## src/rtl/fifo_bus_arbiter_if.sv

```systemverilog
`default_nettype none
// ============================================================================
// Module   : fifo_bus_arbiter_if
// Brief    : Request/grant bundle between the FDs and the per-FIFO arbiters.
// Revision : 1.0
// ============================================================================
interface fifo_bus_arbiter_if #(
  parameter int PORT_NUM = 14
);
  logic [PORT_NUM*PORT_NUM-1:0] req;
  logic [PORT_NUM-1:0]          fd_eop;
  logic [PORT_NUM-1:0]          fifo_full;
  logic [PORT_NUM*PORT_NUM-1:0] grant;
  logic [PORT_NUM-1:0]          fifo_busy;
  logic [PORT_NUM-1:0]          timeout;

  modport master (
    output req, fd_eop, fifo_full,
    input  grant, fifo_busy, timeout
  );

  modport slave (
    input  req, fd_eop, fifo_full,
    output grant, fifo_busy, timeout
  );
endinterface
`default_nettype wire

```

## src/rtl/fifo_bus_arbiter.sv

```systemverilog
`default_nettype none
// ============================================================================
// Module   : fifo_bus_arbiter
// Brief    : Per-FIFO round-robin, packet-locked arbiters driving the FD-major
//            bus-select grant vector. Optional watchdog: BUS_ARB_TIMEOUT_EN.
// Revision : 1.0
// ============================================================================
module fifo_bus_arbiter #(
  parameter int PORT_NUM    = 14,
  parameter int TIMEOUT_CYC = 1024
) (
  input wire logic           clk,
  input wire logic           rst,
  fifo_bus_arbiter_if.slave  bus
);

  localparam int       c_ptr_w   = (PORT_NUM > 1) ? $clog2(PORT_NUM) : 1;
  localparam bit [0:0] c_st_idle = 1'b0;
  localparam bit [0:0] c_st_busy = 1'b1;

  // (base + off) mod PORT_NUM, for off < PORT_NUM
  function automatic logic [c_ptr_w-1:0] f_wrap_add(
    input logic [c_ptr_w-1:0] base,
    input int                 off
  );
    int s;
    s = int'(base) + off;
    if (s >= PORT_NUM) s = s - PORT_NUM;
    return s[c_ptr_w-1:0];
  endfunction

`ifndef BUS_ARB_TIMEOUT_EN
  localparam int c_unused_timeout = TIMEOUT_CYC;
`endif

  genvar gy, gx;
  generate
    for (gy = 0; gy < PORT_NUM; gy++) begin : g_fifo
      logic [PORT_NUM-1:0] w_req_col;
      logic [PORT_NUM-1:0] r_owner;
      logic [PORT_NUM-1:0] w_owner_nxt;
      logic [c_ptr_w-1:0]  r_ptr;
      logic [c_ptr_w-1:0]  w_ptr_nxt;
      logic [0:0]          r_state;
      logic [0:0]          w_state_nxt;
      logic [c_ptr_w-1:0]  w_pick_idx;
      logic                w_found;
      logic                w_grant_go;
      logic                w_owner_eop;
      logic                w_expire;

      for (gx = 0; gx < PORT_NUM; gx++) begin : g_col
        assign w_req_col[gx]                  = bus.req[gx*PORT_NUM+gy];
        assign bus.grant[gx*PORT_NUM+gy]      = r_owner[gx];
      end

      // First requester at or above the pointer, wrapping modulo PORT_NUM.
      always_comb begin
        w_found    = 1'b0;
        w_pick_idx = '0;
        for (int i = 0; i < PORT_NUM; i++) begin
          if (!w_found && w_req_col[f_wrap_add(r_ptr, i)]) begin
            w_found    = 1'b1;
            w_pick_idx = f_wrap_add(r_ptr, i);
          end
        end
      end

      assign w_grant_go  = w_found && !bus.fifo_full[gy];
      assign w_owner_eop = |(r_owner & bus.fd_eop);

      always_ff @(posedge clk or posedge rst) begin
        if (rst) begin
          r_state <= c_st_idle;
          r_owner <= '0;
          r_ptr   <= '0;
        end else begin
          r_state <= w_state_nxt;
          r_owner <= w_owner_nxt;
          r_ptr   <= w_ptr_nxt;
        end
      end

      always_comb begin
        w_state_nxt = r_state;
        case (r_state)
          c_st_idle: if (w_grant_go)               w_state_nxt = c_st_busy;
          c_st_busy: if (w_owner_eop || w_expire)  w_state_nxt = c_st_idle;
          default:                                 w_state_nxt = c_st_idle;
        endcase
      end

      always_comb begin
        w_owner_nxt = r_owner;
        w_ptr_nxt   = r_ptr;
        case (r_state)
          c_st_idle: begin
            if (w_grant_go) begin
              w_owner_nxt = {{(PORT_NUM-1){1'b0}}, 1'b1} << w_pick_idx;
              w_ptr_nxt   = f_wrap_add(w_pick_idx, 1);
            end
          end
          c_st_busy: begin
            if (w_owner_eop || w_expire) w_owner_nxt = '0;
          end
          default: w_owner_nxt = '0;
        endcase
      end

      assign bus.fifo_busy[gy] = (r_state == c_st_busy);

`ifdef BUS_ARB_TIMEOUT_EN
      localparam int c_cnt_w = $clog2(TIMEOUT_CYC + 1);
      logic [c_cnt_w-1:0] r_cnt;
      logic               r_timeout;

      // Counter reads N after N BUSY edges; expiry releases on the TIMEOUT_CYC-th.
      assign w_expire = (r_state == c_st_busy) &&
                        (r_cnt == c_cnt_w'(TIMEOUT_CYC - 1));

      always_ff @(posedge clk or posedge rst) begin
        if (rst) begin
          r_cnt     <= '0;
          r_timeout <= 1'b0;
        end else begin
          r_timeout <= w_expire && !w_owner_eop;
          if (r_state == c_st_busy) r_cnt <= r_cnt + 1'b1;
          else                      r_cnt <= '0;
        end
      end

      assign bus.timeout[gy] = r_timeout;
`else
      assign w_expire        = 1'b0;
      assign bus.timeout[gy] = 1'b0;
`endif
    end
  endgenerate

endmodule
`default_nettype wire
```

## src/flat_wrapper.sv

```systemverilog
// flat-port wrapper written by rule: the top's interface ports become plain ports
module fifo_bus_arbiter_flat 
#(
  parameter int PORT_NUM    = 14,
  parameter int TIMEOUT_CYC = 1024
)
  (clk, rst, bus_req, bus_fd_eop, bus_fifo_full, bus_grant, bus_fifo_busy, bus_timeout);
  fifo_bus_arbiter_if #(.PORT_NUM(PORT_NUM)) bus_i ();
  input wire logic clk;
  input wire logic rst;
  input wire logic [$bits(bus_i.req)-1:0] bus_req;
  input wire logic [$bits(bus_i.fd_eop)-1:0] bus_fd_eop;
  input wire logic [$bits(bus_i.fifo_full)-1:0] bus_fifo_full;
  output wire logic [$bits(bus_i.grant)-1:0] bus_grant;
  output wire logic [$bits(bus_i.fifo_busy)-1:0] bus_fifo_busy;
  output wire logic [$bits(bus_i.timeout)-1:0] bus_timeout;
  assign bus_i.req = bus_req;
  assign bus_i.fd_eop = bus_fd_eop;
  assign bus_i.fifo_full = bus_fifo_full;
  assign bus_grant = bus_i.grant;
  assign bus_fifo_busy = bus_i.fifo_busy;
  assign bus_timeout = bus_i.timeout;
  fifo_bus_arbiter #(.PORT_NUM(PORT_NUM), .TIMEOUT_CYC(TIMEOUT_CYC)) u_core (.clk(clk), .rst(rst), .bus(bus_i));
endmodule
```

## config.mk

```make
export PLATFORM = ihp-sg13g2
export DESIGN_NAME = fifo_bus_arbiter_flat
export DESIGN_NICKNAME = d
export VERILOG_FILES = /design/src/rtl/fifo_bus_arbiter_if.sv /design/src/rtl/fifo_bus_arbiter.sv /design/src/flat_wrapper.sv
export SDC_FILE = /design/constraint.sdc
export NUM_CORES = 2
export LEC_CHECK = 0
export BUFFER_PORTS_ARGS = -buffer_cell sg13g2_buf_2
export CAP_MARGIN = 20
export CORE_MARGIN = 24
export CORE_UTILIZATION = 48
export CTS_CLUSTER_DIAMETER = 30
export DETAILED_ROUTE_END_ITERATION = 7
export HOLD_SLACK_MARGIN = 0.1
export PLACE_DENSITY = 0.71
export SLEW_MARGIN = 20
export SYNTH_ARGS = -nofsm -noshare
export SYNTH_HDL_FRONTEND = slang
export SYNTH_SLANG_ARGS = --single-unit
```

## constraint.sdc

```tcl
create_clock -name clk -period 6.1 [get_ports clk]
set_input_delay 0.61 -clock clk [delete_from_list [all_inputs] [get_ports clk]]
set_output_delay 0.61 -clock clk [all_outputs]
set_load 0.05 [all_outputs]
```

==> flow_summary.ini <==
[status]
status = finished with violations
violations = fanout limit

[synth]
yosysWarningCount = 1
synth_area_per_cell_um2 = 11.73
post_synth_inst_count = 9415
syn_area_mm2 = 0.1105
synth_ff_type = dfrbpq_1
synth_seq_cells = 266
ys_seq_area_share_pct = 11.80
synth.distinct_cells = 42

[place]
gp_congestion = 0.6206
placed_area_mm2 = 0.1016
dp_hpwl_mm = 263.6
io_buffer_count = 435

[route]
drtAntennaViolNets = 0
wirelength_mm = 327.5
post-route-drc-count = 0
vias = 72330
wl_metal2_mm = 135.7
drt_iter0_markers = 7782
metal3_length_mm = 146.1
wl_per_cell_um = 35.78
first_pass_iters = 6
wl_metal4_mm = 43.29
via_per_inst = 7.901

[cts]
cts_resized = 0
cts_tree = done
hold_buffers = 0
root_buffer = buf_16
clk_pin_slew_ns = 0.02
cts_setup_buffers = 0
cts_made_buffers = 88
ctsHtreeMaxLevel = 4
clock-sinks = 266
insertion_delay_ns = 0.36
clock_path_buffers = 3

[sta]
slew_violations = 0
drv_fanout = 1
min_period_ns = 3.822
finalCritPeriodShare_pct = 62.66
fmax_mhz = 261.6
setup_tns_ns = 0
hold_ws_ns = 0.2972
worst_pin_slew_ns = 0.7378
rsz0062_at_grt = false
timing.slew.headroom_pct = 70.57
skew_ns = 0.01644
final_hold_viol_count = 0
setup_violations = 0

[floorplan]
core_mm2 = 0.2284
nWellTaps = 0
fp.dieW_um = 527.7
fp.dieH_um = 527.7
start_util_pct = 48.37
row_count = 126
io_pins = 450
die-area_mm2 = 0.2785

[run]
maxCapViolations = 0

[finish]
drive_gt1_share_pct = 7.396
fin_area_mm2 = 0.1071
final_common_cell = o21ai_1
final_cell_mix = o21ai_1 (968), buf_1 (881), nand2_1 (852)
fin_nets = 9321
final_util_pct = 46.90
area_growth_pct = -3.036

[setup_path]
critPathMaxFanout = 8
cp.arrival_ns = 4.05
cp.required_ns = 6.33
reg2reg_from = u_core.g_fifo[3].r_ptr[2]$_DFFE_PP0P_
startpoint = u_core.g_fifo[3].r_ptr[2]$_DFFE_PP0P_
setup.worst_path.end_class = flip-flop
critPathKind = reg -> reg
start_kind = flip-flop

[pwr]
switching_share_pct = 53.15
switchingPower_mw = 17.01
power_density_mw_per_mm2 = 298.8
vdd_drop_max_v = 0.008169
p_total_mw = 32.00
p_seq_share_pct = 12.0
internal_power_mw = 14.98
p_clk_share_pct = 11.6
p_leak_nw = 8086
p_comb_share_pct = 76.4

[hold_path]
hold_path.class = reg -> reg
min_from = u_core.g_fifo[4].r_owner[9]$_DFFE_PP0P_

[global_route]
grt_max_degree = 17
grt_pass1_vias = 66050
grt_use_total_pct = 14.40
globalRouteOverflowTotal = 0
grt_pass1_wl_mm = 484.6
antenna_found_initial = 3
Yosys cell counts (17+ instances only):
cell      count  share of area, %
xor2_1       17              0.22
nand3b_1    114               1.3
and3_1       82              0.94
a21o_1      272               3.1
o21ai_1     968               8.0
buf_4       295               3.9
or3_1        90               1.0
nor4_1       62              0.61
buf_1       651               4.3
a221oi_1    281               3.7
nand4_1     139               1.4
and2_1      282               2.3
inv_1       195              0.96
nor3_1      267               2.2
nor2_1      691               4.5
buf_8       194               4.1
mux4_1      126               4.3
nand2b_1    318               2.6
buf_2       594               4.9
nor2b_1     227               1.9
xnor2_1      86               1.1
inv_2        24              0.16
and4_1       45              0.59
or2_1       205               1.7
a22oi_1     445               4.4
mux2_1      507               8.3
nand2_1     852               5.6
nand3_1     356               2.9
a21oi_1     629               5.2
or4_1        44              0.58
dfrbpq_1    266                12
power by group through the flow:
stage                     Sequential [mW]  Combinational [mW]  Clock (mW)
final                                3.84                24.4        3.71
after global routing                 3.90                26.1        3.81
after CTS                            3.83                23.6        3.72
after detailed placement             3.84                23.5           0
after global placement               3.84                23.1           0
after floorplan                      4.24                21.0           0
final cells by class:
class	count	area, um^2
Antenna cell	1	5.443
Clock buffer	122	5294
Clock inverter	26	183.3
Fill cell	14210	121300
Inverter	221	1257
Multi-Input combinational cell	7186	76880
Sequential cell	266	13030
Tie cell	14	101.6
Timing Repair Buffer	1318	10360
kinds of logic (layout without fill, tap and decap cells):
family	after synthesis	count (layout)	synth area share (%)
simple gates	3847	3847	31.15
compound gates	2603	2603	24.41
buf+inv	1962	1687	18.60
mux	633	633	12.68
flops	266	266	11.80
xor+xnor	103	103	1.354
other cells	1	15	0.006571
metrics by stage:
stage,setup slack [ns],cells
3_5_place_dp,2.423,9005
5_1_grt,2.048,9153
2_1_floorplan,0.7901,9428
6_report,2.278,9154
3_3_place_gp,2.550,9005
4_1_cts,2.416,9153
sequential cells by signal, indices dropped and copies added, names as in the netlist:
register	count
u_core.g_fifo.r_state	14
u_core.g_fifo.r_owner	196
u_core.g_fifo.r_ptr	56
layer usage:
metal | global-route usage [%] | part of all wire (%)
Metal4 | 2.487 | 13
Metal3 | 23.02 | 45
Metal2 | 33.09 | 41
Metal5 | 0.1303 | 0.76
final timing paths:
check / end / slack, ns / cells after the start
max in group asynchronous: u_core.g_fifo[5].r_owner[12]$_DFFE_PP0P_ / 4.00 / 8
worst max register to register: u_core.g_fifo[3].r_owner[9]$_DFFE_PP0P_ / 2.28 / 17
worst min-delay path: u_core.g_fifo[4].r_owner[9]$_DFFE_PP0P_ / 0.30 / 2
worst max-delay path: u_core.g_fifo[3].r_owner[9]$_DFFE_PP0P_ / 2.28 / 17
min in group asynchronous: u_core.g_fifo[0].r_ptr[1]$_DFFE_PP0P_ / 0.67 / 2
worst min register to register: u_core.g_fifo[4].r_owner[9]$_DFFE_PP0P_ / 0.30 / 2
worst max-delay path, cell delays in order (launching register included):
cell and delay (ns):
dfrbpq_1 0.23, buf_1 0.19, buf_1 0.20, buf_1 0.21, buf_1 0.25, mux2_1 0.24
a22oi_1 0.10, nand2_1 0.12, a22oi_1 0.19, o21ai_1 0.30, or4_1 0.28, nor4_2 0.24
nand4_1 0.37, nand3b_1 0.18, buf_1 0.23, nand2b_2 0.17, nor2b_2 0.07, a21o_1 0.13
Power figures use the tool's default switching activity.
